`config.mk`:
```
export PLATFORM = ihp-sg13g2
export DESIGN_NAME = gmii_tx_framer
export DESIGN_NICKNAME = d
export VERILOG_FILES = /design/src/rtl/gmii_tx_framer.sv
export SDC_FILE = /design/constraint.sdc
export NUM_CORES = 1
export LEC_CHECK = 0
export ABC_AREA = 1
export BUFFER_PORTS_ARGS = -buffer_cell sg13g2_buf_2
export CAP_MARGIN = 5
export CORE_ASPECT_RATIO = 1.5
export CORE_UTILIZATION = 50
export DETAILED_ROUTE_END_ITERATION = 10
export PLACE_DENSITY = 0.69
export SLEW_MARGIN = 20
export SYNTH_ARGS = -nofsm -noshare
export SYNTH_HDL_FRONTEND = slang
export SYNTH_SLANG_ARGS = --single-unit
```
`constraint.sdc`:
```
create_clock -name clk -period 2.25 [get_ports clk]
set_clock_uncertainty 0.2 [all_clocks]
set_input_delay 0.225 -clock clk [delete_from_list [all_inputs] [get_ports clk]]
set_output_delay 0.225 -clock clk [all_outputs]
set_load 0.02 [all_outputs]
```
`src/rtl/gmii_tx_framer.sv`:
```
// GMII transmit framer: preamble/SFD, data with zero padding,
// CRC-32 FCS, inter-frame gap, and underrun abort with drain.
module gmii_tx_framer #(
   parameter int unsigned MIN_LEN = 60,
   parameter int unsigned IFG     = 12
) (
   input  logic       clk,
   input  logic       rst_n,
   input  logic [8:0] fifo_rd_data,
   input  logic       fifo_empty,
   output logic       fifo_rd_en,
   input  logic       frm_rdy,
   output logic [7:0] gmii_txd,
   output logic       gmii_tx_en,
   output logic       gmii_tx_er,
   output logic       busy,
   output logic       tx_done,
   output logic       underrun
);

   typedef enum logic [2:0] {
      IDLE,
      PRE,
      SFD,
      DATA,
      PAD,
      FCS,
      DRAIN,
      GAP
   } state_t;

   localparam logic [15:0] MIN_W    = 16'(MIN_LEN);
   localparam logic [7:0]  IFG_LAST = 8'(IFG - 1);
   localparam logic [7:0]  PRE_LAST = 8'd5;
   localparam logic [31:0] POLY     = 32'hEDB88320;

   state_t      state_q;
   state_t      state_d;
   logic [15:0] cnt_q;
   logic [15:0] cnt_d;
   logic [15:0] cnt_inc;
   logic [7:0]  sub_q;
   logic [7:0]  sub_d;
   logic [31:0] crc_q;
   logic [31:0] crc_d;
   logic [31:0] fcs;
   logic [7:0]  fcs_byte;
   logic [7:0]  in_byte;
   logic        in_last;
   logic [7:0]  txd_d;
   logic        en_d;
   logic        er_d;
   logic        done_d;
   logic        und_d;

   function automatic logic [31:0] crc_step(
      input logic [31:0] c,
      input logic [7:0]  b
   );
      logic [31:0] r;
      r = c ^ {24'd0, b};
      for (int i = 0; i < 8; i++) begin
         r = r[0] ? ((r >> 1) ^ POLY) : (r >> 1);
      end
      return r;
   endfunction

   assign in_byte = fifo_rd_data[7:0];
   assign in_last = fifo_rd_data[8];
   assign busy    = (state_q != IDLE);
   assign cnt_inc = (&cnt_q) ? cnt_q : cnt_q + 16'd1;
   assign fcs     = ~crc_q;

   always_comb begin
      fcs_byte = fcs[7:0];
      unique case (sub_q[1:0])
         2'd0: fcs_byte = fcs[7:0];
         2'd1: fcs_byte = fcs[15:8];
         2'd2: fcs_byte = fcs[23:16];
         2'd3: fcs_byte = fcs[31:24];
      endcase
   end

   // Outputs are registered: each edge emits the byte belonging to the
   // state being left, so the wire stream runs without bubbles.
   always_comb begin
      state_d    = state_q;
      cnt_d      = cnt_q;
      sub_d      = sub_q;
      crc_d      = crc_q;
      txd_d      = 8'h00;
      en_d       = 1'b0;
      er_d       = 1'b0;
      done_d     = 1'b0;
      und_d      = 1'b0;
      fifo_rd_en = 1'b0;
      unique case (state_q)
         IDLE: begin
            if (frm_rdy && !fifo_empty) begin
               state_d = PRE;
               sub_d   = 8'd0;
               cnt_d   = 16'd0;
               en_d    = 1'b1;
               txd_d   = 8'h55;
            end
         end
         PRE: begin
            en_d  = 1'b1;
            txd_d = 8'h55;
            if (sub_q == PRE_LAST) begin
               state_d = SFD;
               sub_d   = 8'd0;
            end else begin
               sub_d = sub_q + 8'd1;
            end
         end
         SFD: begin
            en_d    = 1'b1;
            txd_d   = 8'hD5;
            crc_d   = 32'hFFFF_FFFF;
            cnt_d   = 16'd0;
            state_d = DATA;
         end
         DATA: begin
            en_d = 1'b1;
            if (!fifo_empty) begin
               fifo_rd_en = 1'b1;
               txd_d      = in_byte;
               crc_d      = crc_step(crc_q, in_byte);
               cnt_d      = cnt_inc;
               if (in_last) begin
                  sub_d   = 8'd0;
                  state_d = (cnt_inc < MIN_W) ? PAD : FCS;
               end
            end else begin
               er_d    = 1'b1;
               und_d   = 1'b1;
               state_d = DRAIN;
            end
         end
         PAD: begin
            en_d  = 1'b1;
            crc_d = crc_step(crc_q, 8'h00);
            cnt_d = cnt_inc;
            if (cnt_inc >= MIN_W) begin
               sub_d   = 8'd0;
               state_d = FCS;
            end
         end
         FCS: begin
            en_d  = 1'b1;
            txd_d = fcs_byte;
            if (sub_q[1:0] == 2'd3) begin
               done_d  = 1'b1;
               sub_d   = 8'd0;
               state_d = GAP;
            end else begin
               sub_d = sub_q + 8'd1;
            end
         end
         DRAIN: begin
            if (!fifo_empty) begin
               fifo_rd_en = 1'b1;
               if (in_last) begin
                  sub_d   = 8'd0;
                  state_d = GAP;
               end
            end
         end
         GAP: begin
            if (sub_q == IFG_LAST) begin
               sub_d   = 8'd0;
               state_d = IDLE;
            end else begin
               sub_d = sub_q + 8'd1;
            end
         end
         default: state_d = IDLE;
      endcase
   end

   always_ff @(posedge clk or negedge rst_n) begin
      if (!rst_n) begin
         state_q    <= IDLE;
         cnt_q      <= 16'd0;
         sub_q      <= 8'd0;
         crc_q      <= 32'hFFFF_FFFF;
         gmii_txd   <= 8'h00;
         gmii_tx_en <= 1'b0;
         gmii_tx_er <= 1'b0;
         tx_done    <= 1'b0;
         underrun   <= 1'b0;
      end else begin
         state_q    <= state_d;
         cnt_q      <= cnt_d;
         sub_q      <= sub_d;
         crc_q      <= crc_d;
         gmii_txd   <= txd_d;
         gmii_tx_en <= en_d;
         gmii_tx_er <= er_d;
         tx_done    <= done_d;
         underrun   <= und_d;
      end
   end

endmodule

```
==> results of run 1 <==
-- flip-flops by register name (all words and copies together) (netlist names) --
name,flops
gmii_tx_en,1
cnt_q,16
underrun,1
tx_done,1
state_q,3
sub_q,8
gmii_txd,8
crc_q,32
-- metrics by stage --
stage / setup TNS, ps / hold WS [ps] / utilization, %
6_report: 0 / 67.1 / 58.0
2_1_floorplan: 0 / 65.8 / -
4_1_cts: 0 / 50.4 / 57.8
5_1_grt: -24.8 / 63.7 / 58.0
3_3_place_gp: 0 / 79.1 / 52.6
3_5_place_dp: 0 / 90.6 / 52.6
-- metal layers --
| metal | vias to the layer above | share of wire, % | track usage [%] |
|---|---|---|---|
| Metal5 | - | 0.14 | 0 |
| Metal4 | 4 | 11 | 1.75 |
| Metal3 | 322 | 36 | 12.1 |
| Metal2 | 2375 | 52 | 26.2 |
| Metal1 | 2542 | - | - |
-- power groups by stage --
| stage | registers (mW) | logic, mW | clock network (mW) |
|---|---|---|---|
| 5_1_grt | 2.49 | 4.31 | 1.62 |
| 3_3_place_gp | 2.46 | 3.77 | 0 |
| 3_5_place_dp | 2.48 | 3.83 | 0 |
| 6_report | 2.46 | 3.96 | 1.53 |
| 2_1_floorplan | 2.39 | 3.04 | 0 |
| 4_1_cts | 2.46 | 3.88 | 1.56 |
-- final cells by class --
cell class                      count  area, um2
Sequential cell                    70       3430
Fill cell                        1026       7820
Inverter                           86        477
Multi-Input combinational cell    507       5160
Timing Repair Buffer              105        911
Clock inverter                     10       54.4
Clock buffer                       17        749
-- kinds of logic after synthesis --
group,count (synthesis)
compound gates,170
xor+xnor,119
buf+inv,121
flops,70
simple gates,218
-- Yosys cell counts (16+ instances only) --
master	number	area share [%]
a21oi_1	44	4.2
a22oi_1	23	2.6
buf_1	18	1.4
dfrbpq_1	70	36
inv_1	83	4.8
nand2_1	81	6.2
nand2b_1	16	1.5
nand3_1	36	3.4
nor2_1	39	3.0
o21ai_1	94	9.0
xnor2_1	92	14
xor2_1	27	4.1
-- path summary, 6_finish.rpt --
kind / startpoint / endpoint / cells after the start
max in group asynchronous: rst_n / sub_q[5]$_DFFE_PN0P_ / 5
min: fifo_rd_data[8] / state_q[1]$_DFFE_PN0P_ / 5
max: cnt_q[0]$_DFFE_PN0P_ / cnt_q[4]$_DFFE_PN0P_ / 13
min in group asynchronous: rst_n / crc_q[10]$_DFFE_PN1P_ / 2
max reg2reg: cnt_q[0]$_DFFE_PN0P_ / cnt_q[4]$_DFFE_PN0P_ / 13
min reg2reg: sub_q[7]$_DFFE_PN0P_ / sub_q[7]$_DFFE_PN0P_ / 2
-- critical path, cell delays in order, from the launching register on --
cell and delay (ps):
dfrbpq_1 210, nand3_1 170, nor2_1 120, nand3_1 180, nor2_2 130, nand3_1 140, nor2_2 90, nand3_1 110
nor2_1 120, nand2_2 110, inv_4 50, buf_2 120, o21ai_1 90, o21ai_1 70
-- timing repair --
item / in CTS / in global routing
setup endpoints to repair: 0 / 7
resized for setup: 0 / 1
hold endpoints to repair: 10 / 0
hold buffers: 10 / 0
setup buffers: 0 / 4
==> impl_results.md, run 1 <==
- Status: complete, but fails checks
- Failing checks: max-fanout violations
- Max-slew headroom: between 70% and 80%
- Placed Area: ~0.0098 mm2
- Simple-gate share of the synthesized area: 19.1%
- I/O Buffers: 26
- CTS tree: done
- Core area: 0.0186 mm2
- Flop pwr share: just over 30%
- Proportion of layout cells with a drive suffix above 1: 7.04%
- Least-Margin Pin Slew: 548 ps
- Leak pwr: 551 nW
- DR vias: ~5200
- Ys Warns: 1
- CP arrival: 2020 ps
- Avg Inst Size Synth: 13.6 um2
- Setup WS post-layout: 180 ps
- Gate power share: 49.8%
- Nets: 800
- GRT Util Overall: 9.58%
- Die Y: 204 um
- Antenna Cells: 0
- Maximum clock path buffer count: 2
- Pwr Total: ~8 mW
- Clock power frac: 19.2%
- Crit start category: register
- Pwr per Cell Area: 738 mW/mm2
- Unique masters post-synth: 28
- Setup slack, reg-to-reg: around 180 ps
- Hold crit path type: in2reg
- Post-route cell area: 0.0108 mm2
- CTS clk-pin slew, worst paths: 30 ps
- Worst Path Max Fanout: 7
- Total die area: 0.0301 mm2
- Initial antenna violation count: 0
- Final Hold Viols: 0
- Metal2 wire length: ~11000 um
- Root Driver: buf_8
- Worst Setup End Kind: register
- Syn-to-layout area delta: 13.5%
- Sw frac: 39.7%
- CP required: around 2200 ps
- Top-level I/O count: 27
- Vias in the first global route: 4869
- DR WL/cell: 26.2 um
- Tmin final: 2070 ps
- Main flop type after synthesis: dfrbpq_1
- Clock Sinks: 70
- Final Instance Count excl. Fillers: 795
- Vias per cell: 6.59
- Commonest non-fill, non-tap cells in the layout: 94 x o21ai_1, 93 x inv_1, 92 x xnor2_1
- Detailed Route WL: 20800 um
- WL Metal4: 2350 um
- Post-route ant nets: 0
- Rows: 44
- Main combinational cell family by area after synthesis: simple AND/OR/NAND/NOR gates
- Worst slack, placed: 142 ps
- TritonCTS Buffers: 17
- Placed wire-length estimate: ~16000 um
- First-pass GRT wire length: 32300 um
- Total gr overflow: 0
- Tapcells: 0
- Psw: 3.16 mW
- Mapped cell area: approximately 0.0095 mm2
- Max_cap viols: 0
- Gate Count Post-Synth: 698
- Final setup violation count: 0
- 1st-iter DRT viols: 636
- Placed insts: 754
- Crit share post-route: roughly 92%
- FMAX: 0.483 GHz
- Largest net degree at the start of global routing: 17
- Starting Density: 51.1%
- GP Congestion: slightly above 0.5
- Yosys reg bits: 70
- H-tree depth: 4
- Peak VDD IR: between 0.01 and 0.015 V
- Clk Latency, worst-skew pair: about 300 ps
- Leading cell type in the layout, fill and taps excluded: o21ai_1
- Drc violations: 0
- Seq/Total Area, Yosys: 36.1%
- Xor/xnor cell area share of the yosys netlist: 18.2%
- Post-synthesis mux area share: 0%
- Slew Viols, Final: 0
- Pins over their fanout limit: 1
- WL Metal3: 7510 um
- DIE WIDTH: 148 um
- Syn Nets: about 700
- Compound-Gate Fraction of Synth Area: 17.1%
- P_int: 4.79 mW
- First drt pass iteration count: 7
- Critical path class: reg2reg
Note: power is estimated with default switching activity, not from simulation.
==> run 2: changes to the inputs <==
ABC_AREA = unset   (was 1)
==> impl_results.md, run 2 <==
- H-tree depth: 4 (unchanged)
- Largest area contributor in the netlist: dfrbpq_1
- Commonest non-fill, non-tap cells in the layout: 101 x xnor2_1, 72 x o21ai_1, 70 x dfrbpq_1
- Yosys reg bits: 70 (unchanged)
- Vias per cell: 6.88 (+4.3%)
- Nets: 672 (-16%)
- Final setup violation count: 0 (unchanged)
- Top cells by count, synth: 101 x xnor2_1, 72 x o21ai_1, 70 x dfrbpq_1, 47 x nand2_1
- Avg Inst Size Synth: 15.2 um2 (+12%)
- Top-area cell type share of the netlist area: 37.7% (+1.6 points)
- Core area: 0.0178 mm2 (-4.4%)
- Max FFs per register: 32 (unchanged)
- Ys Warns: 1 (unchanged)
- DIE WIDTH: 145 um (-1.6%)
- FILL cells: 951 (-7.3%)
- RSZ-0062 raised after global routing: no
- Crit share post-route: 85.8% (-6.2 points)
- Syn-to-layout area delta: 12.7%
- Root Driver: buf_8
- Multi-input gate area: 0.00511 mm2 (-1.1%)
- Max_cap viols: 0 (unchanged)
- Clock Sinks: 70 (unchanged)
- Crit. Startpoint: state_q[2]$_DFFE_PN0P_
- CP arrival: 1900 ps (-120 ps)
- Post CTS Setup Buffer Count: 0 (unchanged)
- Fin Setup TNS: 0 ps (unchanged)
- Biggest regs: crc_q: 32 flops, cnt_q: 16 flops
- Final Hold Viols: 0 (unchanged)
- Unique masters post-synth: 30 (+7.1%)
- 1st-iter DRT viols: 338 (-47%)
- DR WL/cell: 28.6 um (+9.2%)
- R2r startpoint: state_q[2]$_DFFE_PN0P_
- Syn Nets: 612 (-14%)
- Worst Setup End Kind: register
- Critical path class: reg2reg
- First drt pass iteration count: 5 (-2)
- GRT Util Overall: 9.16% (-0.42 points)
- Setup crit end: sub_q[7]$_DFFE_PN0P_
- Total die area: 0.0291 mm2 (-3.3%)
- Post-route cell area: 0.0103 mm2 (-4.9%)
- Rows: 43 (-2.3%)
- Starting Density: 51.2% (+0.090 points)
- TritonCTS Buffers: 17 (unchanged)
- Max-slew headroom: 80.1% (+2.0 points)
- Least-Margin Pin Slew: 498 ps (-49.4 ps)
- Tapcells: 0 (unchanged)
- Peak VDD IR: 0.0115 V (-14%)
- Gate Count Post-Synth: 599 (-14%)
- I/O Buffers: 26 (unchanged)
- Maximum clock path buffer count: 2 (unchanged)
- Metal3 Use GR: 10.9% (-1.2 points)
- Metal2 usage: 27.8% (+1.5 points)
- Gate power share: 50.3% (+0.5 points)
- Worst reg2reg path depth: 8 (-5)
- FMAX: 0.518 GHz (+7.3%)
- Pins over their fanout limit: 1 (unchanged)
- Placed wire-length estimate: 15000 um (-7.8%)
- Worst Path Max Fanout: 7 (unchanged)
- Sw frac: 37.3% (-2.5 points)
- Failing checks: max-fanout violations
- Largest net degree at the start of global routing: 17 (unchanged)
- Tmin final: 1930 ps (-141 ps)
- Post-route ant nets: 0 (unchanged)
- Crit start category: register
- Vias in the first global route: 4315 (-11%)
- Mapped cell area: 0.00910 mm2 (-4.2%)
- Clock power frac: 18.9% (-0.3 points)
- Proportion of layout cells with a drive suffix above 1: 7.20% (+0.15 points)
- CTS clk-pin slew, worst paths: 30 ps (about the same)
- Seq/Total Area, Yosys: 37.7% (+1.6 points)
- Setup slack, reg-to-reg: 320 ps (+140 ps)
- Metal4 usage: 0.420% (-1.3 points)
- Reg-to-Reg End: sub_q[7]$_DFFE_PN0P_
- CP required: 2220 ps (+20 ps)
- Synth top area cells: dfrbpq_1 38%, xnor2_1 16%, o21ai_1 7.2%
- GP Congestion: 0.457 (-11%)
- Post-CTS Resized: 0 (unchanged)
- P_int: 5.06 mW (+5.4%)
- Leak pwr: 534 nW (-3.0%)
- Pwr per Cell Area: 786 mW/mm2 (+6.5%)
- Initial antenna violation count: 0 (unchanged)
- Antenna Cells: 0 (unchanged)
- Die Y: 200 um (-1.8%)
- Top-level I/O count: 27 (unchanged)
- Clk Latency, worst-skew pair: 290 ps (about the same)
- Main flop type after synthesis: dfrbpq_1
- Status: complete, but fails checks
- Total gr overflow: 0 (unchanged)
- Placed Area: 0.00939 mm2 (-4.1%)
- Hold crit path type: in2reg
- Hold Slack: 6.36 ps (-60.8 ps)
- Detailed Route WL: 19100 um (-8.4%)
- Leading cell type in the layout, fill and taps excluded: xnor2_1
- Flop pwr share: 30.8% (about the same)
- Gr busiest metal: Metal2
- Reg area: 0.00343 mm2 (unchanged)
- Most numerous cell in the Yosys netlist: xnor2_1
- DR vias: 4588 (-12%)
- First-pass GRT wire length: 29700 um (-8.2%)
- Slew Viols, Final: 0 (unchanged)
- Psw: 3.00 mW (-5.0%)
- CTS tree: done
- Drc violations: 0 (unchanged)
- Biggest register: crc_q
## run 2: cell count changes after synthesis, sizes merged, moves of 7 or more
cell / previous run / this run
a21oi: 44 / 37
buf: 35 / 48
inv: 86 / 33
mux4: 0 / 8
nand2: 82 / 47
nand2b: 16 / 9
nand3: 36 / 11
nand4: 14 / 6
o21ai: 94 / 72
xnor2: 92 / 101
xor2: 27 / 35
## run 2: what timing repair did
action / in CTS / in global routing
hold buffers: 4 / 0
endpoints found under the setup margin: 0 / 0
hold endpoints to repair: 6 / 0
## run 2: worst max-delay path: stages, from the launching register on
cell,delay (ps)
dfrbpq_1,220
buf_1,150
buf_1,190
inv_1,130
nor4_1,370
nor2b_1,220
nor2_1,110
nand4_1,160
nand2_1,60
## run 2: how the worst min path moves through the flow
stage / from / endpoint / cells after the start
after global routing: fifo_rd_data[5] / gmii_txd[5]$_DFF_PN0_ / 3
after CTS: fifo_rd_data[5] / gmii_txd[5]$_DFF_PN0_ / 3
after global placement: crc_q[18]$_DFFE_PN1P_ / crc_q[18]$_DFFE_PN1P_ / 2
after detailed placement: crc_q[18]$_DFFE_PN1P_ / crc_q[18]$_DFFE_PN1P_ / 2
final: fifo_rd_data[5] / gmii_txd[5]$_DFF_PN0_ / 3
after floorplan: crc_q[17]$_DFFE_PN1P_ / crc_q[17]$_DFFE_PN1P_ / 2
## run 2: kinds of logic after synthesis
logic type / share of synthesized area (%)
buffers and inverters: 6.22
AOI/OAI and AO/OA: 17.0
muxes: 3.75
and+or+nand+nor: 13.7
DFF: 37.7
xor gates and xnor gates: 21.7
## run 2: layer usage
layer	vias up	routed length (um)
Metal5	-	0
Metal4	0	1470
Metal3	206	6740
Metal2	2160	10900
Metal1	2222	-
## run 2: cell type report
class | instances | area share (%)
clock buffers | 17 | 7.31
clock inverters | 10 | 0.531
inverters | 33 | 1.75
repair buffers | 89 | 7.17
multi-input cells | 448 | 49.8
flip-flops and latches | 70 | 33.4
## run 2: power groups by stage
stage               clock, mW  combinational [mW]  sequential [mW]
CTS                      1.54                4.00             2.48
floorplan                   0                3.14             2.39
global route             1.59                4.39             2.52
finish                   1.52                4.05             2.48
detailed placement          0                3.96             2.50
global placement            0                3.88             2.49
## run 2: stage by stage
stage	util, %	std cells	worst slack (ps)	power [mW]
after CTS	57.6	667	366	8.03
final	57.6	667	320	8.06
after detailed placement	52.8	636	391	6.46
after global placement	52.8	636	420	6.37
after floorplan	-	599	601	5.53
after global routing	57.6	667	178	8.50
